Note: the PDK is modified. The flow below ran on IHP SG13G2 with a modified .lib file, in which the cells' delays, pin capacitances and power were randomly rescaled. The results are therefore not those of the original IHP SG13G2. The other PDK files (.lef, .gds, wire RC) are unchanged.

$ cat config.mk
export PLATFORM = ihp-sg13g2
export DESIGN_NAME = spi_master_tx
export DESIGN_NICKNAME = d
export VERILOG_FILES = /design/src/rtl/spi_pkg.sv /design/src/rtl/spi_clk_div.sv /design/src/rtl/spi_master_tx.sv
export SDC_FILE = /design/constraint.sdc
export NUM_CORES = 1
export LEC_CHECK = 0
export BUFFER_PORTS_ARGS = -buffer_cell sg13g2_buf_2
export CAP_MARGIN = 20
export CORE_AREA = 20 20 97 100
export CTS_CLUSTER_DIAMETER = 80
export DETAILED_ROUTE_END_ITERATION = 6
export DIE_AREA = 0 0 117 120
export GPL_TIMING_DRIVEN = 0
export LIB_FILES = /design/modified/sg13g2_stdcell_typ_1p20V_25C.lib
export PLACE_DENSITY = 0.64
export SETUP_SLACK_MARGIN = 0.15
export SYNTH_ARGS = -nofsm -noshare
export SYNTH_HDL_FRONTEND = slang
export SYNTH_SLANG_ARGS = --single-unit
$ cat constraint.sdc
create_clock -name clk -period 3.7 [get_ports clk]
set_input_delay 0.185 -clock clk [delete_from_list [all_inputs] [get_ports clk]]
set_output_delay 0.185 -clock clk [all_outputs]
set_load 0.05 [all_outputs]
$ cat src/rtl/spi_pkg.sv
// Shared types and frame constants for the SPI master transmitter.
//   spi_state_e  : frame sequencer states
//   *_PULSES     : sclk pulses per frame (preamble, data, trailer)
package spi_pkg;

  typedef enum logic [1:0] {
    IDLE  = 2'd0,
    LEAD  = 2'd1,
    CLOCK = 2'd2,
    TRAIL = 2'd3
  } spi_state_e;

  localparam int unsigned PRE_PULSES   = 1;
  localparam int unsigned DATA_BITS    = 8;
  localparam int unsigned TRAIL_PULSES = 1;
  localparam int unsigned TOTAL_PULSES = PRE_PULSES + DATA_BITS + TRAIL_PULSES;

endpackage

$ cat src/rtl/spi_clk_div.sv
// Half-period tick generator for the SPI master.
//   clk, rst_n : system clock, asynchronous active-low reset
//   enable     : count while high; counter is held at zero while low, so it
//                restarts from zero whenever enable rises
//   tick       : one-cycle pulse on every CLK_DIV-th enabled cycle
module spi_clk_div #(
  parameter int unsigned CLK_DIV = 2
) (
  input  logic clk,
  input  logic rst_n,
  input  logic enable,
  output logic tick
);

  localparam int unsigned CW = $clog2(CLK_DIV + 1);
  localparam logic [CW-1:0] LAST = CW'(CLK_DIV - 1);

  logic [CW-1:0] r_cnt;

  always_ff @(posedge clk or negedge rst_n) begin
    if (!rst_n) begin
      r_cnt <= '0;
    end else if (!enable || (r_cnt == LAST)) begin
      r_cnt <= '0;
    end else begin
      r_cnt <= r_cnt + CW'(1);
    end
  end

  assign tick = enable && (r_cnt == LAST);

endmodule

$ cat src/rtl/spi_master_tx.sv
// Byte-oriented SPI master transmitter.
// Frame: LEAD (cs low, sclk low, CLK_DIV cycles), 10 sclk pulses (preamble,
// DATA_W data bits MSB first, trailer), TRAIL (CLK_DIV cycles), then a
// one-cycle done with cs high. mosi changes on rising sclk; the slave
// samples on falling sclk.
// Ports:
//   clk, rst_n : system clock, asynchronous active-low reset
//   start, din : frame request and byte (sampled/latched in IDLE only)
//   sclk, mosi, cs : SPI bus (sclk idles low, cs active low)
//   busy, done : frame in progress, one-cycle end-of-frame pulse
// Optional (macro SPI_MASTER_MISO_EN):
//   miso    : sampled on falling sclk of the data pulses, MSB first
//   rx_data : received byte, updated in the done cycle
module spi_master_tx
  import spi_pkg::*;
#(
  parameter int unsigned CLK_DIV = 2,
  parameter int unsigned DATA_W  = 8
) (
  input  logic              clk,
  input  logic              rst_n,
  input  logic              start,
  input  logic [DATA_W-1:0] din,
  output logic              sclk,
  output logic              mosi,
  output logic              cs,
  output logic              busy,
  output logic              done
`ifdef SPI_MASTER_MISO_EN
  ,
  input  logic              miso,
  output logic [DATA_W-1:0] rx_data
`endif
);

  if (CLK_DIV < 1) begin : g_bad_clk_div
    $error("spi_master_tx: CLK_DIV must be at least 1");
  end

  localparam int unsigned PULSES =
    (DATA_W == DATA_BITS) ? TOTAL_PULSES : PRE_PULSES + DATA_W + TRAIL_PULSES;
  localparam logic [4:0] LAST_HALF  = 5'(2 * PULSES - 1);
  localparam logic [4:0] FIRST_DATA = 5'(PRE_PULSES);
  localparam logic [4:0] LAST_DATA  = 5'(PRE_PULSES + DATA_W - 1);

  spi_state_e        r_state, w_state_nxt;
  logic [4:0]        r_edge,  w_edge_nxt;
  logic [DATA_W-1:0] r_shift, w_shift_nxt;
  logic              r_sclk,  w_sclk_nxt;
  logic              r_mosi,  w_mosi_nxt;
  logic              r_cs,    w_cs_nxt;
  logic              r_busy,  w_busy_nxt;
  logic              r_done,  w_done_nxt;
  logic              w_tick;
  logic [4:0]        w_rise_p;

`ifdef SPI_MASTER_MISO_EN
  logic [DATA_W-1:0] r_rx_shift, w_rx_shift_nxt;
  logic [DATA_W-1:0] r_rx_data,  w_rx_data_nxt;
  logic [4:0]        w_fall_p;

  // Pulse whose high phase ends on this tick (even half-period index).
  assign w_fall_p = r_edge >> 1;
`endif

  // Pulse whose high phase starts on this tick (odd half-period index).
  assign w_rise_p = 5'((r_edge + 5'd1) >> 1);

  spi_clk_div #(
    .CLK_DIV (CLK_DIV)
  ) u_clk_div (
    .clk    (clk),
    .rst_n  (rst_n),
    .enable (r_state != IDLE),
    .tick   (w_tick)
  );

  always_ff @(posedge clk or negedge rst_n) begin
    if (!rst_n) begin
      r_state <= IDLE;
      r_edge  <= '0;
      r_shift <= '0;
      r_sclk  <= 1'b0;
      r_mosi  <= 1'b0;
      r_cs    <= 1'b1;
      r_busy  <= 1'b0;
      r_done  <= 1'b0;
    end else begin
      r_state <= w_state_nxt;
      r_edge  <= w_edge_nxt;
      r_shift <= w_shift_nxt;
      r_sclk  <= w_sclk_nxt;
      r_mosi  <= w_mosi_nxt;
      r_cs    <= w_cs_nxt;
      r_busy  <= w_busy_nxt;
      r_done  <= w_done_nxt;
    end
  end

`ifdef SPI_MASTER_MISO_EN
  always_ff @(posedge clk or negedge rst_n) begin
    if (!rst_n) begin
      r_rx_shift <= '0;
      r_rx_data  <= '0;
    end else begin
      r_rx_shift <= w_rx_shift_nxt;
      r_rx_data  <= w_rx_data_nxt;
    end
  end

  assign rx_data = r_rx_data;
`endif

  always_comb begin
    w_state_nxt = r_state;
    w_edge_nxt  = r_edge;
    w_shift_nxt = r_shift;
    w_sclk_nxt  = r_sclk;
    w_mosi_nxt  = r_mosi;
    w_cs_nxt    = r_cs;
    w_busy_nxt  = r_busy;
    w_done_nxt  = 1'b0;
`ifdef SPI_MASTER_MISO_EN
    w_rx_shift_nxt = r_rx_shift;
    w_rx_data_nxt  = r_rx_data;
`endif

    unique case (r_state)
      IDLE: begin
        if (start) begin
          w_state_nxt = LEAD;
          w_shift_nxt = din;
          w_cs_nxt    = 1'b0;
          w_busy_nxt  = 1'b1;
          w_sclk_nxt  = 1'b0;
          w_mosi_nxt  = 1'b0;
        end
      end

      LEAD: begin
        if (w_tick) begin
          // Rising edge of the preamble pulse.
          w_state_nxt = CLOCK;
          w_edge_nxt  = '0;
          w_sclk_nxt  = 1'b1;
          w_mosi_nxt  = 1'b0;
        end
      end

      CLOCK: begin
        if (w_tick) begin
          if (r_edge == LAST_HALF) begin
            w_state_nxt = TRAIL;
            w_edge_nxt  = '0;
            w_sclk_nxt  = 1'b0;
          end else begin
            w_edge_nxt = r_edge + 5'd1;
            if (!r_edge[0]) begin
              w_sclk_nxt = 1'b0;
`ifdef SPI_MASTER_MISO_EN
              if ((w_fall_p >= FIRST_DATA) && (w_fall_p <= LAST_DATA)) begin
                w_rx_shift_nxt = {r_rx_shift[DATA_W-2:0], miso};
              end
`endif
            end else begin
              w_sclk_nxt = 1'b1;
              if ((w_rise_p >= FIRST_DATA) && (w_rise_p <= LAST_DATA)) begin
                w_mosi_nxt  = r_shift[DATA_W-1];
                w_shift_nxt = {r_shift[DATA_W-2:0], 1'b0};
              end else begin
                w_mosi_nxt = 1'b0;
              end
            end
          end
        end
      end

      TRAIL: begin
        if (w_tick) begin
          w_state_nxt = IDLE;
          w_cs_nxt    = 1'b1;
          w_busy_nxt  = 1'b0;
          w_done_nxt  = 1'b1;
`ifdef SPI_MASTER_MISO_EN
          w_rx_data_nxt = r_rx_shift;
`endif
        end
      end

      default: w_state_nxt = IDLE;
    endcase
  end

  assign sclk = r_sclk;
  assign mosi = r_mosi;
  assign cs   = r_cs;
  assign busy = r_busy;
  assign done = r_done;

endmodule

$ cat ihp-sg13g2_excerpts/config.mk
# Excerpt of ihp-sg13g2/config.mk
# A value set with ?= is a default, which the design's own settings replace.
export DONT_USE_CELLS += \
sg13g2_lgcp_1 \
sg13g2_sighold \
sg13g2_slgcp_1 \
sg13g2_dfrbp_2
export CORE_MARGIN ?= 17.5
export PLACE_DENSITY ?= 0.65
export MIN_ROUTING_LAYER    ?= Metal2
export MAX_ROUTING_LAYER    ?= Metal5
$ cat ihp-sg13g2_excerpts/tech.lef
# Excerpt of ihp-sg13g2/lef/sg13g2_tech.lef
LAYER Metal2
  TYPE ROUTING ;
  DIRECTION VERTICAL ;
  PITCH 0.48 ;
  WIDTH 0.20 ;
END Metal2
LAYER Metal3
  TYPE ROUTING ;
  DIRECTION HORIZONTAL ;
  PITCH 0.42 ;
  WIDTH 0.20 ;
END Metal3
LAYER Metal4
  TYPE ROUTING ;
  DIRECTION VERTICAL ;
  PITCH 0.48 ;
  WIDTH 0.20 ;
END Metal4
LAYER Metal5
  TYPE ROUTING ;
  DIRECTION HORIZONTAL ;
  PITCH 0.42 ;
  WIDTH 0.20 ;
END Metal5
# Excerpt of ihp-sg13g2/lef/sg13g2_stdcell.lef
SITE CoreSite
  CLASS CORE ;
  SIZE 0.48 BY 3.78 ;
END CoreSite
$ cat ihp-sg13g2_excerpts/setRC.tcl
# Excerpt of ihp-sg13g2/setRC.tcl
# kohm/um and pF/um, for estimates until the routed wires are extracted.
set_layer_rc -layer Metal2 -resistance 2.53519E-03 -capacitance 1.69121E-04
set_layer_rc -layer Metal3 -resistance 1.54329E-03 -capacitance 1.82832E-04
set_layer_rc -layer Metal4 -resistance 6.31424E-04 -capacitance 1.66454E-04
set_layer_rc -layer Metal5 -resistance 6.84051E-04 -capacitance 8.57431E-05
set_wire_rc -signal -resistance 2.07259E-03 -capacitance 1.73072E-04
set_wire_rc -clock -resistance 2.48603E-03 -capacitance 1.44812E-04
$ cat ihp-sg13g2_excerpts/modified/cells.lib
/* Modified .lib (not the original IHP SG13G2 values) */
/* Excerpt of the modified library that the flow read. It holds, for a selection of cell families,
   the type with the most total area after synthesis of the first run. Some cells of the worst setup
   path after synthesis of the first run are included. Delay tables are given for some arcs of that
   path, cut to the rows and columns near its slews and loads. Where several tables fit an arc's
   edges, the slowest sets its delay; tables that set no delay on this path are left out. Further
   tables are examples, with their first few index points only. Everything else is left out. */
/* /design/modified/sg13g2_stdcell_typ_1p20V_25C.lib (modified) */
library (sg13g2_stdcell_typ_1p20V_25C) {
  delay_model : table_lookup;
  capacitive_load_unit (1,pf);
  leakage_power_unit : "1pW";
  time_unit : "1ns";
  voltage_unit : "1V";
  input_threshold_pct_fall : 50;
  input_threshold_pct_rise : 50;
  nom_voltage : 1.2;
  output_threshold_pct_fall : 50;
  output_threshold_pct_rise : 50;
  slew_lower_threshold_pct_fall : 20;
  slew_lower_threshold_pct_rise : 20;
  slew_upper_threshold_pct_fall : 80;
  slew_upper_threshold_pct_rise : 80;
  power_lut_template (POWER_7x7ds1) {
    variable_1 : input_transition_time;
    variable_2 : total_output_net_capacitance;
  }
  lu_table_template (TIMING_DELAY_7x7ds1) {
    variable_1 : input_net_transition;
    variable_2 : total_output_net_capacitance;
  }
  power_lut_template (passive_POWER_7x1ds1) {
    variable_1 : input_transition_time;
  }
  cell (sg13g2_a21oi_1) {
    area : 9.072;
    cell_leakage_power : 140.807;
    pin (Y) {
      direction : "output";
      function : "!((A1*A2)+B1)";
      timing () {
        related_pin : "A1";
        timing_sense : negative_unate;
        timing_type : combinational;
        cell_rise (TIMING_DELAY_7x7ds1) {
          index_1 ("0.0186, 0.0966");
          index_2 ("0.001, 0.0234");
          values ( \
            "0.0581686, 0.221592", \
            "0.0900833, 0.261841" \
          );
        }
      }
    }
    pin (A1) {
      direction : "input";
      capacitance : 0.0030742;
    }
    pin (A2) {
      direction : "input";
      capacitance : 0.00311048;
    }
    pin (B1) {
      direction : "input";
      capacitance : 0.00293586;
    }
  }
  cell (sg13g2_and2_1) {
    area : 9.072;
    cell_leakage_power : 110.088;
    pin (X) {
      direction : "output";
      function : "(A*B)";
      timing () {
        related_pin : "A";
        timing_sense : positive_unate;
        timing_type : combinational;
        cell_rise (TIMING_DELAY_7x7ds1) {
          index_1 ("0.0186, 0.0966");
          index_2 ("0.001, 0.0234, 0.039");
          values ( \
            "0.079557, 0.162098, 0.214542", \
            "0.118185, 0.201894, 0.254246" \
          );
        }
      }
    }
    pin (A) {
      direction : "input";
      capacitance : 0.00305107;
    }
    pin (B) {
      direction : "input";
      capacitance : 0.00304334;
    }
  }
  cell (sg13g2_buf_1) {
    area : 7.2576;
    cell_leakage_power : 129.071;
    pin (X) {
      direction : "output";
      function : "A";
      timing () {
        related_pin : "A";
        timing_sense : positive_unate;
        timing_type : combinational;
        cell_rise (TIMING_DELAY_7x7ds1) {
          index_1 ("0.0186, 0.0966");
          index_2 ("0.001, 0.0234");
          values ( \
            "0.0521859, 0.121081", \
            "0.087123, 0.156689" \
          );
        }
      }
    }
    pin (A) {
      direction : "input";
      capacitance : 0.00221812;
    }
  }
  cell (sg13g2_dfrbpq_1) {
    area : 48.9888;
    cell_leakage_power : 740.248;
    pin (Q) {
      direction : "output";
      function : "IQ";
      timing () {
        related_pin : "CLK";
        timing_sense : non_unate;
        timing_type : rising_edge;
        cell_rise (TIMING_DELAY_7x7ds1) {
          index_1 ("0.0186, 0.0966");
          index_2 ("0.001, 0.0234");
          values ( \
            "0.253225, 0.358921", \
            "0.31409, 0.420717" \
          );
        }
      }
    }
    pin (CLK) {
      direction : "input";
      capacitance : 0.00254811;
      internal_power () {
        rise_power (passive_POWER_7x1ds1) {
          index_1 ("0.0186, 0.0966");
          values ( \
            "0.00872697, 0.0084218" \
          );
        }
      }
    }
    pin (D) {
      direction : "input";
      capacitance : 0.00130605;
    }
    pin (RESET_B) {
      direction : "input";
      capacitance : 0.00467973;
    }
    ff (IQ,IQN) {
      clear : "RESET_B'";
      clocked_on : "CLK";
      next_state : "D";
    }
  }
  cell (sg13g2_inv_1) {
    area : 5.4432;
    cell_leakage_power : 80.0141;
    pin (Y) {
      direction : "output";
      function : "!(A)";
      timing () {
        related_pin : "A";
        timing_sense : negative_unate;
        timing_type : combinational;
        cell_rise (TIMING_DELAY_7x7ds1) {
          index_1 ("0.0186, 0.0966");
          index_2 ("0.001, 0.0234, 0.039");
          values ( \
            "0.0215929, 0.0891417, 0.134544", \
            "0.0418251, 0.133748, 0.180959" \
          );
        }
      }
    }
    pin (A) {
      direction : "input";
      capacitance : 0.00352696;
    }
  }
  cell (sg13g2_mux2_1) {
    area : 18.144;
    cell_leakage_power : 263.583;
    pin (X) {
      direction : "output";
      function : "(!S*A0)+(S*A1)";
      timing () {
        related_pin : "S";
        timing_sense : negative_unate;
        timing_type : combinational;
        when : "(A0 * !A1)";
        cell_rise (TIMING_DELAY_7x7ds1) {
          index_1 ("0.0186, 0.0966, 0.174, 0.3294");
          index_2 ("0.001, 0.0234");
          values ( \
            "0.135208, 0.216221", \
            "0.17417, 0.255305", \
            "0.1984, 0.279505", \
            "0.232793, 0.313972" \
          );
        }
      }
      internal_power () {
        related_pin : "S";
        rise_power (POWER_7x7ds1) {
          index_1 ("0.0186, 0.0966, 0.174");
          index_2 ("0.001, 0.0234, 0.039");
          values ( \
            "0.012889, 0.0134295, 0.0134685", \
            "0.0127593, 0.0132724, 0.0133553", \
            "0.012715, 0.0131275, 0.013215" \
          );
        }
      }
    }
    pin (A0) {
      direction : "input";
      capacitance : 0.00244688;
    }
    pin (A1) {
      direction : "input";
      capacitance : 0.00253846;
    }
    pin (S) {
      direction : "input";
      capacitance : 0.00444427;
    }
  }
  cell (sg13g2_nand2_1) {
    area : 7.2576;
    cell_leakage_power : 68.2463;
    pin (Y) {
      direction : "output";
      function : "!(A*B)";
    }
    pin (A) {
      direction : "input";
      capacitance : 0.00352083;
    }
    pin (B) {
      direction : "input";
      capacitance : 0.00363331;
    }
  }
  cell (sg13g2_nand3b_1) {
    area : 12.7008;
    pin (Y) {
      direction : "output";
      function : "!(!A_N*B*C)";
      timing () {
        related_pin : "C";
        timing_sense : negative_unate;
        timing_type : combinational;
        cell_fall (TIMING_DELAY_7x7ds1) {
          index_1 ("0.0966, 0.174");
          index_2 ("0.001, 0.0234");
          values ( \
            "0.0801084, 0.213334", \
            "0.0958142, 0.237846" \
          );
        }
      }
    }
    pin (A_N) {
      direction : "input";
      capacitance : 0.00271152;
    }
    pin (B) {
      direction : "input";
      capacitance : 0.00362717;
    }
    pin (C) {
      direction : "input";
      capacitance : 0.0036476;
    }
  }
  cell (sg13g2_nor2_2) {
    area : 10.8864;
    pin (Y) {
      direction : "output";
      function : "!(A+B)";
      timing () {
        related_pin : "A";
        timing_sense : negative_unate;
        timing_type : combinational;
        cell_fall (TIMING_DELAY_7x7ds1) {
          index_1 ("0.0966, 0.174, 0.3294, 0.6408");
          index_2 ("0.0234, 0.039, 0.0648");
          values ( \
            "0.137029, 0.169398, 0.216984", \
            "0.178484, 0.219154, 0.275604", \
            "0.239202, 0.293137, 0.366786", \
            "0.32558, 0.401787, 0.501471" \
          );
        }
      }
    }
    pin (A) {
      direction : "input";
      capacitance : 0.00702202;
    }
    pin (B) {
      direction : "input";
      capacitance : 0.00678123;
    }
  }
  cell (sg13g2_nor3_1) {
    area : 9.072;
    cell_leakage_power : 71.3131;
    pin (Y) {
      direction : "output";
      function : "!(A+B+C)";
    }
    pin (A) {
      direction : "input";
      capacitance : 0.00364329;
    }
    pin (B) {
      direction : "input";
      capacitance : 0.00365693;
    }
    pin (C) {
      direction : "input";
      capacitance : 0.0035075;
    }
  }
  cell (sg13g2_nor3_2) {
    area : 16.3296;
    pin (Y) {
      direction : "output";
      function : "!(A+B+C)";
      timing () {
        related_pin : "B";
        timing_sense : negative_unate;
        timing_type : combinational;
        cell_rise (TIMING_DELAY_7x7ds1) {
          index_1 ("0.174, 0.3294");
          index_2 ("0.001, 0.0468");
          values ( \
            "0.154669, 0.483766", \
            "0.181507, 0.558267" \
          );
        }
      }
    }
    pin (A) {
      direction : "input";
      capacitance : 0.00696922;
    }
    pin (B) {
      direction : "input";
      capacitance : 0.00695968;
    }
    pin (C) {
      direction : "input";
      capacitance : 0.00674194;
    }
  }
  cell (sg13g2_o21ai_1) {
    area : 9.072;
    cell_leakage_power : 121.574;
    pin (Y) {
      direction : "output";
      function : "!((A1+A2)*B1)";
      timing () {
        related_pin : "A1";
        timing_sense : negative_unate;
        timing_type : combinational;
        cell_rise (TIMING_DELAY_7x7ds1) {
          index_1 ("0.0186, 0.0966, 0.174");
          index_2 ("0.001, 0.0234");
          values ( \
            "0.0721888, 0.241517", \
            "0.102976, 0.276515", \
            "0.122995, 0.306466" \
          );
        }
      }
      internal_power () {
        related_pin : "B1";
        rise_power (POWER_7x7ds1) {
          index_1 ("0.0186, 0.0966, 0.174");
          index_2 ("0.001, 0.0234");
          values ( \
            "0.00212315, 0.002767", \
            "0.00193088, 0.00247109", \
            "0.00211677, 0.00228974" \
          );
        }
      }
    }
    pin (A1) {
      direction : "input";
      capacitance : 0.00306811;
    }
    pin (A2) {
      direction : "input";
      capacitance : 0.00303995;
    }
    pin (B1) {
      direction : "input";
      capacitance : 0.00292076;
    }
  }
  cell (sg13g2_or3_1) {
    area : 12.7008;
    cell_leakage_power : 113.388;
    pin (X) {
      direction : "output";
      function : "(A+B+C)";
      timing () {
        related_pin : "A";
        timing_sense : positive_unate;
        timing_type : combinational;
        cell_rise (TIMING_DELAY_7x7ds1) {
          index_1 ("0.0186, 0.0966, 0.174");
          index_2 ("0.001, 0.0234");
          values ( \
            "0.0664931, 0.136163", \
            "0.108605, 0.178681", \
            "0.137236, 0.208437" \
          );
        }
      }
    }
    pin (A) {
      direction : "input";
      capacitance : 0.00241263;
    }
    pin (B) {
      direction : "input";
      capacitance : 0.0023507;
    }
    pin (C) {
      direction : "input";
      capacitance : 0.00223486;
    }
  }
  cell (sg13g2_xnor2_1) {
    area : 14.5152;
    cell_leakage_power : 192.819;
    pin (Y) {
      direction : "output";
      function : "!(A^B)";
      timing () {
        related_pin : "A";
        timing_sense : non_unate;
        timing_type : combinational;
        cell_rise (TIMING_DELAY_7x7ds1) {
          index_1 ("0.0186, 0.0966");
          index_2 ("0.001, 0.0234");
          values ( \
            "0.0516763, 0.177094", \
            "0.0778409, 0.207654" \
          );
        }
      }
    }
    pin (A) {
      direction : "input";
      capacitance : 0.0059591;
    }
    pin (B) {
      direction : "input";
      capacitance : 0.00539361;
    }
  }
}
(results with the modified .lib)
### Word level (Yosys, flattened, before mapping)

Cells that the tools add are included.

* add/sub/neg operators: 2
* magnitude comparators: 2
* equal/unequal tests: 13
* multiplexer cells: 34
* reduce and logical (&&, ||, !) cells: 16

Operator list (count)
* $mux 8: 5
* $pmux 8 s2: 1
* $mux 5: 3
* $mux 1: 13
* $mux 2: 6
* $reduce_and 6->1: 2
* $ne 2x2->1 const B: 5
* $pmux 5 s2: 1
* $pmux 2 s4: 1
* $reduce_bool 2->1: 4
* $ne 2x1->1 const B: 3
* $pmux 1 s3: 2
* $reduce_and 3->1: 2
* $add 5x1->5 const B: 1
* $eq 5x5->1 const B: 1
* $reduce_and 5->1: 1
* $eq 2x1->1 const B: 2
* $eq 2x2->1 const B: 2
* $ge 4x1->1 const B: 1
* $le 4x4->1 const B: 1
* $pmux 1 s2: 2
* $reduce_and 4->1: 1
* $reduce_bool 3->1: 1
* $add 2x1->2 const B: 1
* other kinds (4): 5

* flip-flop bits (word level): 22
* input bits: 11
* output and inout bits: 5
* word-level logic and storage cells: 76

### Depth between registers and ports, before layout

Gate-level depths: netlist of the first run.

* depth after elaboration: 8
* mapped depth: 5
* depth with buffers taken out: 4

### By module

Synthesis of the first run repeated with hierarchy kept, for this count alone.

* cell total of the unflattened synthesis: 148
* area, all modules: 2326.0 µm²

By module, submodules not included
* spi_master_tx: instances 1, cells an instance 142, area an instance 2188.1 µm², sequential area each 979.8 µm²
* spi_clk_div: instances 1, cells an instance 6, area an instance 137.9 µm², sequential area each 98.0 µm²

### Worst setup path after synthesis of the first run

No wires, ideal clock.

* kind: register to register
* start point: register r_edge[0]
* end point: register r_shift[7]
* library setup time: 0.194 ns
* arrival: 1.175 ns
* data required time: 3.506 ns
* path slack: 2.332 ns
* cell stages (with the launch flop): 5
* buffers on the path: 0
* clock period less this slack: 1.368 ns
* cell sequence: dfrbpq_1 > nand3b_1 > nor3_2 > nor2_2 > mux2_1

* cells in the longest elaborated chain, start to end: 5
* elaborated cells between the ends (all ways): 9
* classes of those cells: 1 x add/sub; 2 x order compare; 4 x eq/ne; 2 x reduce/logical

Ends and longest elaborated chain
* start, declared: RTL line spi_master_tx.sv:47 `logic [4:0] r_edge, w_edge_nxt;`
* start signal, assigned: RTL line spi_master_tx.sv:90 `r_edge <= w_edge_nxt;`
* $add 5x1->5: RTL line spi_master_tx.sv:67 `assign w_rise_p = 5'((r_edge + 5'd1) >> 1);`
* $ge 4x1->1 / $le 4x4->1 (equally long branches): RTL line spi_master_tx.sv:167 `if ((w_rise_p >= FIRST_DATA) && (w_rise_p <= LAST_DATA)) begin`
* $logic_and 1x1->1: RTL line spi_master_tx.sv:167
* $ne 2x2->1 (no line)
* $reduce_and 6->1 (no line) *
* end signal, assigned: RTL line spi_master_tx.sv:91 `r_shift <= w_shift_nxt;`
* end, declared: RTL line spi_master_tx.sv:48 `logic [DATA_W-1:0] r_shift, w_shift_nxt;`

Mark *: on every way between the ends. The rest lies on a longest branch, timed or not.
A chain may end at the register's enable or synchronous reset.

### Worst setup path after layout of the first run

* start point: register u_clk_div.r_cnt[0]
* end point: register r_shift[2]

* cells in the longest elaborated chain, start to end: 4

Ends and longest elaborated chain
* start, declared: RTL line spi_clk_div.sv:18 `logic [CW-1:0] r_cnt;`
* start signal, assigned: RTL line spi_clk_div.sv:26 `r_cnt <= r_cnt + CW'(1);`
* $eq 2x1->1: RTL line spi_clk_div.sv:30 `assign tick = enable && (r_cnt == LAST);`
* $logic_and 1x1->1: RTL line spi_clk_div.sv:30
* $ne 2x1->1 (no line)
* $reduce_and 6->1 (no line)

No other way between the ends.

### The excerpt's cells in the synthesized netlist of the first run

Instances and area
* dfrbpq_1: count 22, total area 1077.8 µm²
* mux2_1: count 14, total area 254.0 µm²
* o21ai_1: count 10, total area 90.7 µm²
* a21oi_1: count 8, total area 72.6 µm²
* nand2_1: count 9, total area 65.3 µm²
* nor3_1: count 7, total area 63.5 µm²
* inv_1: count 7, total area 38.1 µm²
* nand3b_1: count 3, total area 38.1 µm²
* buf_1: count 3, total area 21.8 µm²
* nor2_2: count 2, total area 21.8 µm²
* and2_1: count 2, total area 18.1 µm²
* nor3_2: count 1, total area 16.3 µm²
* xnor2_1: count 1, total area 14.5 µm²
* or3_1: count 1, total area 12.7 µm²
* other types (9): count 21, total area 203.1 µm²
* total: count 111, total area 2008.5 µm²

### Worst setup path after synthesis of the first run, arc by arc

No wires, ideal clock.

* kind: register to register
* launch clock arrival: 0.0000 ns

Arcs
* dfrbpq_1: pins CLK -> Q, transitions rise -> rise, input slew 0.0000 ns, fanout 5, load capacitance 0.0173 pF, cell delay 0.3154 ns
* nand3b_1: pins C -> Y, transitions rise -> fall, input slew 0.1290 ns, fanout 5, load capacitance 0.0212 pF, cell delay 0.2100 ns
* nor3_2: pins B -> Y, transitions fall -> rise, input slew 0.1902 ns, fanout 3, load capacitance 0.0135 pF, cell delay 0.2488 ns
* nor2_2: pins A -> Y, transitions rise -> fall, input slew 0.2025 ns, fanout 7, load capacitance 0.0308 pF, cell delay 0.2102 ns
* mux2_1: pins S -> X, transitions fall -> rise, input slew 0.1447 ns, fanout 1, load capacitance 0.0013 pF, cell delay 0.1903 ns

* arrival: 1.1746 ns
* data required time: 3.5064 ns
* path slack: 2.3318 ns

(results with the modified .lib)
==> reports/results.ini, run 1 <==
[outcome]
outcome = completed

[clock_network]
numClockSinks = 22
clock_tree.htree_level_count = 2
worstSkewPairLatency_ps = 200
clockBufferDepth = 2
cts.repair.resized = 0
cts_tree = done
clk_pin_slew_ps = 40
ctsHoldBuffers = 0
post-cts-setup-buffers = 0
cts-root-buf = sg13g2_buf_4
cts_made_buffers = 5

[power]
power-per-cell-area_nw_per_um2 = 395
irDropWorstVdd_uv = 3750
static_leakage_nw = 234

[global_routing]
first_global_vias = 933
grt_max_degree = 9
number_of_antenna_violations_at_the_first_check_in_global_routing = 0
grt_util_all_layers_pct = 3.54
grt_overflow = 0
grt_pass1_wl_um = 5550

[layout]
finalNonFillerCells = 140
syn_to_final_growth_pct = 13.8
commonest_cells_after_routing_fill_and_taps_aside = sg13g2_dfrbpq_1 (22), sg13g2_buf_2 (17), sg13g2_mux2_1 (14)
multiInputGateArea_sq_um = 871
ff_latch_area_sq_um = 1080
finalNetCount = 151
final.fill_count = 372
fin_area_sq_um = 2290
post_route_cells_drive_above_1_share_pct = 17.9
final_common_cell = sg13g2_dfrbpq_1
post-route-util_pct = 39.4
antennaDiodeCount = 0

[sta]
maxClockFrequency_mhz = 626
timing.max_slew.rel_slack_pct = 84.7
timing.final.setup_violations = 0
worst_slew_pin_slew_ps = 384
max_slew_vio_count = 0
finalCriticalPeriod_ps = 1600
setup_repair_after_global_routing_missed_its_margin = false
clock_skew_ps = 1.50
timing_hold_violations_final = 0
fin_crit_sh_pct = 43.2
setup-tns-final_ps = 0
fanout_violations = 0

[synth]
post_synth_instance_area_sq_um = 2010
synth_warnings = 1
postSynthNetCount = 122
synth_area_per_cell_sq_um = 18.1
ys_seq_area_share_pct = 53.7
syn-instance-count = 111
synthDistinctLibCells = 23
flip_flop_and_latch_count_after_synthesis = 22

[critical_path]
worst_path_max_delay_cell = sg13g2_dfrbpq_1
cp_data_required_time_ps = 3710
worstSetupEndpointType = flop
worstPathMaxFanout = 7
criticalPathCategory = flop to flop
critical_path_cell_by_cell = nand3b_1 -> nor3_2 -> nor2_2 -> mux2_1
worst-endpoint-arrival_ps = 1600
critPathLaunchType = flop
crit_path_max_incr_delay_ps = 370
setup.reg_to_reg.worst_slack_ps = 2100

[drt]
post-route-drc-count = 0
postRouteAntennaNets = 0
starting_drt_drc_count = 49
avgViaCountPerCell = 6.18
average_wire_per_cell_in_the_routed_design_um = 23.9
number_of_optimization_iterations_in_the_first_detailed_route_pass = 3
drt-total-wl_um = 3340
route.vias.total = 865

[placed_design]
dpl-instance-area_sq_um = 2200
place.detailed.hpwl_um = 2560
placedCellCount = 133
port_buf_inserts = 15
gpl.final_weighted_congestion = 0.489

[job]
drv.max_cap_violation_count = 0

[die]
fp.dieArea_sq_um = 14000
die_w_um = 117
core-area_sq_um = 5810
floorplan.tapcells = 0
starting_density_of_the_core_pct = 34.6
ios = 16
die_height_um = 120
placementRows = 20

[hold_path]
min_path_type = input port to flop

routing by layer:
layer	wire (um)	GRT usage, %
Metal4	7	0
Metal3	1580	6.00
Metal5	0	0
Metal2	1750	8.51
layout make-up:
cell class	count	share of cell area [%]
plain buffers	3	0.952
inverters	7	1.67
flip-flops and latches	22	47.1
clock buffers	7	3.97
repair buffers	22	8.17
multi-input cells	79	38.1
registers in the layout (all words and copies together) (netlist names):
| name | flops |
|---|---|
| sclk | 1 |
| r_state | 2 |
| busy | 1 |
| r_shift | 8 |
| r_edge | 5 |
| mosi | 1 |
| done | 1 |
| cs | 1 |
| u_clk_div.r_cnt | 2 |
synthesized netlist by cell type:
cell type        count  area [sq um]
sg13g2_nand3b_1      3          38.1
sg13g2_a22oi_1       2          21.7
sg13g2_or3_1         1          12.7
sg13g2_inv_1         7          38.1
sg13g2_a21o_1        1          12.7
sg13g2_nand3_1       2          18.1
sg13g2_nor3_2        1          16.3
sg13g2_a221oi_1      1          14.5
sg13g2_o21ai_1      10          90.7
sg13g2_nor2b_1       3          27.2
sg13g2_and3_1        1          12.7
sg13g2_nand2b_1      7          63.5
sg13g2_nand2_1       9          65.3
sg13g2_mux2_1       14           254
sg13g2_dfrbpq_1     22          1080
sg13g2_nor2_2        2          21.8
sg13g2_and2_1        2          18.1
sg13g2_nand4_1       1          10.9
sg13g2_nor3_1        7          63.5
sg13g2_xnor2_1       1          14.5
sg13g2_nor2_1        3          21.8
sg13g2_buf_1         3          21.8
sg13g2_a21oi_1       8          72.6
worst paths after layout:
path | start | endpoint | cells after the start
worst max register to register | u_clk_div.r_cnt[0]$_DFF_PN0_ | r_shift[2]$_DFFE_PN0P_ | 4
worst max-delay path | u_clk_div.r_cnt[0]$_DFF_PN0_ | r_shift[2]$_DFFE_PN0P_ | 4
min in group asynchronous | rst_n | u_clk_div.r_cnt[0]$_DFF_PN0_ | 2
worst min register to register | r_shift[7]$_DFFE_PN0P_ | mosi$_DFFE_PN0P_ | 2
worst min-delay path | din[0] | r_shift[0]$_DFFE_PN0P_ | 3
max in group asynchronous | rst_n | r_shift[0]$_DFFE_PN0P_ | 3
report_power, final:
group	switching (mW)	internal [mW]	total, mW
Combinational	0.175	0.181	0.357
Clock	0.0507	0.0852	0.136
Sequential	0.0449	0.366	0.411
Total	0.271	0.633	0.904
metrics by stage:
step / power [mW] / hold WS, ps / setup slack, ps
finish: 0.904 / 178 / 2100
global route: 0.956 / 203 / 1980
CTS: 0.911 / 177 / 2100
detailed placement: 0.772 / 385 / 2120
global placement: 0.755 / 382 / 2150
floorplan: 0.681 / 304 / 2330
kinds of logic after synthesis:
group                     synth area share, %
AOI/OAI and AO/OA                        10.6
xor gates and xnor gates                0.723
buffers and inverters                    2.98
DFF                                      53.7
muxes                                    12.6
and+or+nand+nor                          19.4
critical path: cells and delay by family, from the launching register on:
family	cells	cell delay [ps]
muxes	1	210
and+or+nand+nor	3	820
DFF	1	370
No activity file was read; power rests on OpenSTA's default activity.
==> inputs of run 2 (changes only) <==
==> constraint.sdc (replaced) <==
create_clock -name clk -period 1.58 [get_ports clk]
set_input_delay 0.079 -clock clk [delete_from_list [all_inputs] [get_ports clk]]
set_output_delay 0.079 -clock clk [all_outputs]
set_load 0.05 [all_outputs]
(results with the modified .lib)
==> reports/results.ini, run 2 (same netlist as run 1, synthesis figures left out) <==
[placed_design]
dpl-instance-area_sq_um = 2200
gpl.final_weighted_congestion = 0.489
port_buf_inserts = 15
place.detailed.hpwl_um = 2560

[layout]
fin_area_sq_um = 2370
final_common_cell = sg13g2_dfrbpq_1
post_route_cells_drive_above_1_share_pct = 22.4
antennaDiodeCount = 0
registers_with_the_most_flip_flops = r_shift x8, r_edge x5
finalNetCount = 158
commonest_cells_after_routing_fill_and_taps_aside = sg13g2_dfrbpq_1 (22), sg13g2_buf_2 (20), sg13g2_mux2_1 (14)
registers.top_by_ff_count = r_shift
syn_to_final_growth_pct = 18.2
largest_register_ffs = 8
post-route-util_pct = 40.9

[sta]
setup-tns-final_ps = 0
finalCriticalPeriod_ps = 1360
timing_hold_violations_final = 0
setup_repair_after_global_routing_missed_its_margin = false
maxClockFrequency_mhz = 737
fanout_violations = 0
timing.max_slew.rel_slack_pct = 89.7
timing.final.setup_violations = 0
max_slew_vio_count = 0
worst_slew_pin_slew_ps = 259
clock_skew_ps = 1.91
fin_crit_sh_pct = 85.8

[die]
core-area_sq_um = 5810
die_w_um = 117
placementRows = 20
fp.dieArea_sq_um = 14000
starting_density_of_the_core_pct = 34.6
floorplan.tapcells = 0
ios = 16
die_height_um = 120

[critical_path]
cp_data_required_time_ps = 1590
crit_path_max_incr_delay_ps = 380
reg2reg_depth = 6
critical_path_cell_by_cell = nand3b_1 -> buf_4 -> nor3_2 -> nor2_2 -> buf_4 -> mux2_1
setup.reg_to_reg.worst_slack_ps = 220
critPathLaunchType = flop
worst_path_max_delay_cell = sg13g2_dfrbpq_1
crit_path_leading_delay_family = simple AND/OR/NAND/NOR gates
worst-endpoint-arrival_ps = 1360
crit_top_cell = sg13g2_buf_4
worst_r2r_src = u_clk_div.r_cnt[0]$_DFF_PN0_
worstSetupEndpointType = flop
worstPathMaxFanout = 5
criticalPathCategory = flop to flop
critPathBufInv = 2
crit-reg2reg-capture = r_shift[5]$_DFFE_PN0P_

[hold_path]
worst_hold_path.num_cells = 3
sink_of_the_worst_hold_path = r_shift[0]$_DFFE_PN0P_
min_path_type = input port to flop
holdCritStartpoint = din[0]

[drt]
route.vias.total = 882
average_wire_per_cell_in_the_routed_design_um = 23.4
post-route-drc-count = 0
avgViaCountPerCell = 6.00
number_of_optimization_iterations_in_the_first_detailed_route_pass = 3
starting_drt_drc_count = 44
postRouteAntennaNets = 0
drt-total-wl_um = 3430

[clock_network]
numClockSinks = 22
worstSkewPairLatency_ps = 200
cts-root-buf = sg13g2_buf_4
cts_made_buffers = 5
clock_tree.htree_level_count = 2
clk_pin_slew_ps = 40
clockBufferDepth = 2
cts_tree = done

[global_routing]
number_of_antenna_violations_at_the_first_check_in_global_routing = 0
gr-max-usage-layer = Metal2
global_route.usage.metal4_pct = 0
grt_max_degree = 9
grt_pass1_wl_um = 5570
grt_overflow = 0
first_global_vias = 934
grt_util_all_layers_pct = 3.56
metal2_usage_pct = 8.54
metal3_global_route_usage_pct = 6.02

[outcome]
outcome = completed

[power]
power-per-cell-area_nw_per_um2 = 922
static_leakage_nw = 230
fin_total_pwr_mw = 2.19
irDropWorstVdd_uv = 8800

[job]
drv.max_cap_violation_count = 0

## run 2: cell types whose count changed in the layout (fill, tap and decap cells not counted), sizes merged
cell and delta:
buf +7
## run 2: metal layers
metal   wire length (um)  share of wire, %
Metal2              1820                53
Metal5                 0                 0
Metal3              1610                47
Metal4                 3             0.087
## run 2: timing repair
item,4_1_cts,5_1_grt
setup buffers,3,4
hold buffers,0,0
setup endpoints to repair,8,13
pin swaps,2,3
hold endpoints to repair,0,0
gates resized for setup,1,4
## run 2: cell type report
class,instances,area (sq um)
clock buffers,7,90.7
plain buffers,3,21.8
fillers,370,3430
flip-flops and latches,22,1080
inverters,7,38.1
multi-input cells,79,887
repair buffers,29,258
## run 2: power by group
| part | switching (mW) | total (mW) | internal [mW] |
|---|---|---|---|
| registers | 0.106 | 0.963 | 0.857 |
| clock network | 0.118 | 0.318 | 0.199 |
| logic | 0.423 | 0.907 | 0.483 |
| total | 0.648 | 2.19 | 1.54 |
## run 2: metrics by stage
step                      hold slack, ps  setup slack (ps)  instances
final                               73.8               224        147
after floorplan                      198               212        111
after global placement               276              27.8        126
after CTS                           71.1               125        143
after detailed placement             279              4.88        133
after global routing                97.0               150        147
## run 2: how the worst max path moves through the flow
stage	slack, ps	to	startpoint	cells past startpoint
floorplan	210	r_shift[7]$_DFFE_PN0P_	r_edge[0]$_DFFE_PN0P_	4
global placement	30	r_shift[5]$_DFFE_PN0P_	u_clk_div.r_cnt[0]$_DFF_PN0_	4
detailed placement	5	r_shift[2]$_DFFE_PN0P_	r_edge[0]$_DFFE_PN0P_	4
CTS	130	r_shift[2]$_DFFE_PN0P_	r_edge[0]$_DFFE_PN0P_	5
global route	150	r_shift[3]$_DFFE_PN0P_	u_clk_div.r_cnt[0]$_DFF_PN0_	6
finish	220	r_shift[5]$_DFFE_PN0P_	u_clk_div.r_cnt[0]$_DFF_PN0_	6
## run 2: worst register-to-register path, stage by stage (launching register included)
cell             delay, ps
sg13g2_dfrbpq_1        380
sg13g2_nand3b_1        120
sg13g2_buf_4           110
sg13g2_nor3_2          180
sg13g2_nor2_2          110
sg13g2_buf_4           120
sg13g2_mux2_1          160
==> inputs of run 3 (changes only) <==
--- a/config.mk
+++ b/config.mk
@@ -13,7 +13,7 @@
 export DIE_AREA = 0 0 117 120
 export GPL_TIMING_DRIVEN = 0
 export LIB_FILES = /design/modified/sg13g2_stdcell_typ_1p20V_25C.lib
-export PLACE_DENSITY = 0.64
+export PLACE_DENSITY = 0.66
 export SETUP_SLACK_MARGIN = 0.15
 export SYNTH_ARGS = -nofsm -noshare
 export SYNTH_HDL_FRONTEND = slang
==> constraint.sdc (replaced) <==
create_clock -name clk -period 1.1 [get_ports clk]
set_input_delay 0.055 -clock clk [delete_from_list [all_inputs] [get_ports clk]]
set_output_delay 0.055 -clock clk [all_outputs]
set_load 0.05 [all_outputs]
(results with the modified .lib)
==> reports/results.ini, run 3 (same netlist as run 1, synthesis figures left out) <==
[outcome]
outcome = finished with violations
violated_checks = setup timing

[critical_path]
criticalPathCategory = flop to flop
setup.reg_to_reg.worst_slack_ps = -200
setup.worst_path.start = u_clk_div.r_cnt[0]$_DFF_PN0_
cp_data_required_time_ps = 1100
worstPathMaxFanout = 3
critPathLaunchType = flop
reg2reg_depth = 6
worstSetupEndpointType = flop
worst-endpoint-arrival_ps = 1300
worst_r2r_src = u_clk_div.r_cnt[0]$_DFF_PN0_
crit-reg2reg-capture = r_shift[3]$_DFFE_PN0P_

[layout]
registers.top_by_ff_count = r_shift
commonest_cells_after_routing_fill_and_taps_aside = sg13g2_buf_2 (27), sg13g2_buf_1 (22), sg13g2_mux2_1 (14), sg13g2_dfrbpq_1 (14), sg13g2_o21ai_1 (10)
finalNetCount = 182
syn_to_final_growth_pct = 38.6
largest_register_ffs = 8
post_route_cells_drive_above_1_share_pct = 42.4
antennaDiodeCount = 0
final.fill_count = 327
registers_with_the_most_flip_flops = r_shift x8, r_edge x5
final_common_cell = sg13g2_buf_2
fin_area_sq_um = 2780

[power]
power-per-cell-area_nw_per_um2 = 1390
static_leakage_nw = 216
fin_total_pwr_mw = 3.88
irDropWorstVdd_uv = 10300

[clock_network]
clock_tree.htree_level_count = 2
clk_pin_slew_ps = 50
worstSkewPairLatency_ps = 210
cts-root-buf = sg13g2_buf_4
cts_tree = done
numClockSinks = 22
cts_made_buffers = 5
ctsHoldBuffers = 0
clockBufferDepth = 2

[die]
floorplan.tapcells = 0
core-area_sq_um = 5810
fp.dieArea_sq_um = 14000
die_height_um = 120
placementRows = 20
starting_density_of_the_core_pct = 34.6
die_w_um = 117
ios = 16

[global_routing]
number_of_antenna_violations_at_the_first_check_in_global_routing = 0
first_global_vias = 1114
grt_util_all_layers_pct = 4.44
grt_max_degree = 9
grt_overflow = 0
grt_pass1_wl_um = 6720

[sta]
timing_hold_violations_final = 0
clock_skew_ps = 7.98
timing.max_slew.rel_slack_pct = 90.1
final.setup.worst_slack_ps = -195
setup-tns-final_ps = -2640
hold_ws_ps = 32.0
finalCriticalPeriod_ps = 1300
maxClockFrequency_mhz = 772
fin_crit_sh_pct = 118
worst_slew_pin_slew_ps = 248
timing.final.setup_violations = 17
fanout_violations = 0
setup_repair_after_global_routing_missed_its_margin = true
max_slew_vio_count = 0

[drt]
postRouteAntennaNets = 0
metal3_routed_wl_um = 1860
route.vias.total = 1068
drt-total-wl_um = 4440
starting_drt_drc_count = 67
metal2_length_um = 2440
post-route-drc-count = 0
average_wire_per_cell_in_the_routed_design_um = 25.8
avgViaCountPerCell = 6.21
dr_wl_metal4_um = 139
number_of_optimization_iterations_in_the_first_detailed_route_pass = 4

[placed_design]
port_buf_inserts = 15
place.detailed.hpwl_um = 2570
dp_slack_ps = -388
dpl-instance-area_sq_um = 2200
gpl.final_weighted_congestion = 0.479

[hold_path]
worst_hold_path.num_cells = 3
sink_of_the_worst_hold_path = r_shift[0]$_DFFE_PN0P_
min_path_type = input port to flop
holdCritStartpoint = din[0]

[job]
drv.max_cap_violation_count = 0

## run 3: stage by stage
| step | util, % | cells |
|---|---|---|
| global route | 47.9 | 172 |
| global placement | 37.1 | 126 |
| finish | 47.9 | 172 |
| floorplan | - | 111 |
| CTS | 46.0 | 167 |
| detailed placement | 38.0 | 133 |
## run 3: layer usage
| layer | GRT usage [%] | share of wire (%) | up-vias |
|---|---|---|---|
| Metal5 | 0 | 0 | - |
| Metal4 | 0.139 | 3.1 | 0 |
| Metal2 | 12.2 | 55 | 515 |
| Metal1 | - | - | 523 |
| Metal3 | 6.35 | 42 | 30 |
## run 3: timing repair
| action | in CTS | in global routing |
|---|---|---|
| pin swaps | 13 | 7 |
| gates resized for setup | 30 | 16 |
| gates cloned | 0 | 0 |
| setup endpoints to repair | 21 | 22 |
| setup buffers | 26 | 5 |
## run 3: how the worst max path moves through the flow
stage,slack [ps],cells past startpoint,end
2_1_floorplan,-190,4,r_shift[7]$_DFFE_PN0P_
3_3_place_gp,-380,4,r_shift[6]$_DFFE_PN0P_
3_5_place_dp,-390,4,r_shift[2]$_DFFE_PN0P_
4_1_cts,-160,6,r_shift[7]$_DFFE_PN0P_
5_1_grt,-250,6,r_shift[7]$_DFFE_PN0P_
6_report,-200,6,r_shift[3]$_DFFE_PN0P_
## run 3: critical path: stages, from the launching register on
cell             delay [ps]
sg13g2_dfrbpq_2         340
sg13g2_nand3b_1          90
sg13g2_buf_4            100
sg13g2_nor3_2           160
sg13g2_nor2_2           120
sg13g2_buf_4            110
sg13g2_mux2_1           160
## run 3: layout make-up
type | count | area [sq um] | share of cell area, %
plain buffers | 3 | 25.4 | 0.913
multi-input cells | 79 | 974 | 35.0
inverters | 7 | 39.9 | 1.43
clock buffers | 8 | 98.0 | 3.52
flip-flops and latches | 22 | 1090 | 39.2
repair buffers | 53 | 553 | 19.9
## run 3: where the power goes
| part | internal (mW) | switching (mW) | total [mW] |
|---|---|---|---|
| registers | 1.24 | 0.140 | 1.38 |
| clock network | 0.301 | 0.185 | 0.487 |
| logic | 1.16 | 0.846 | 2.01 |
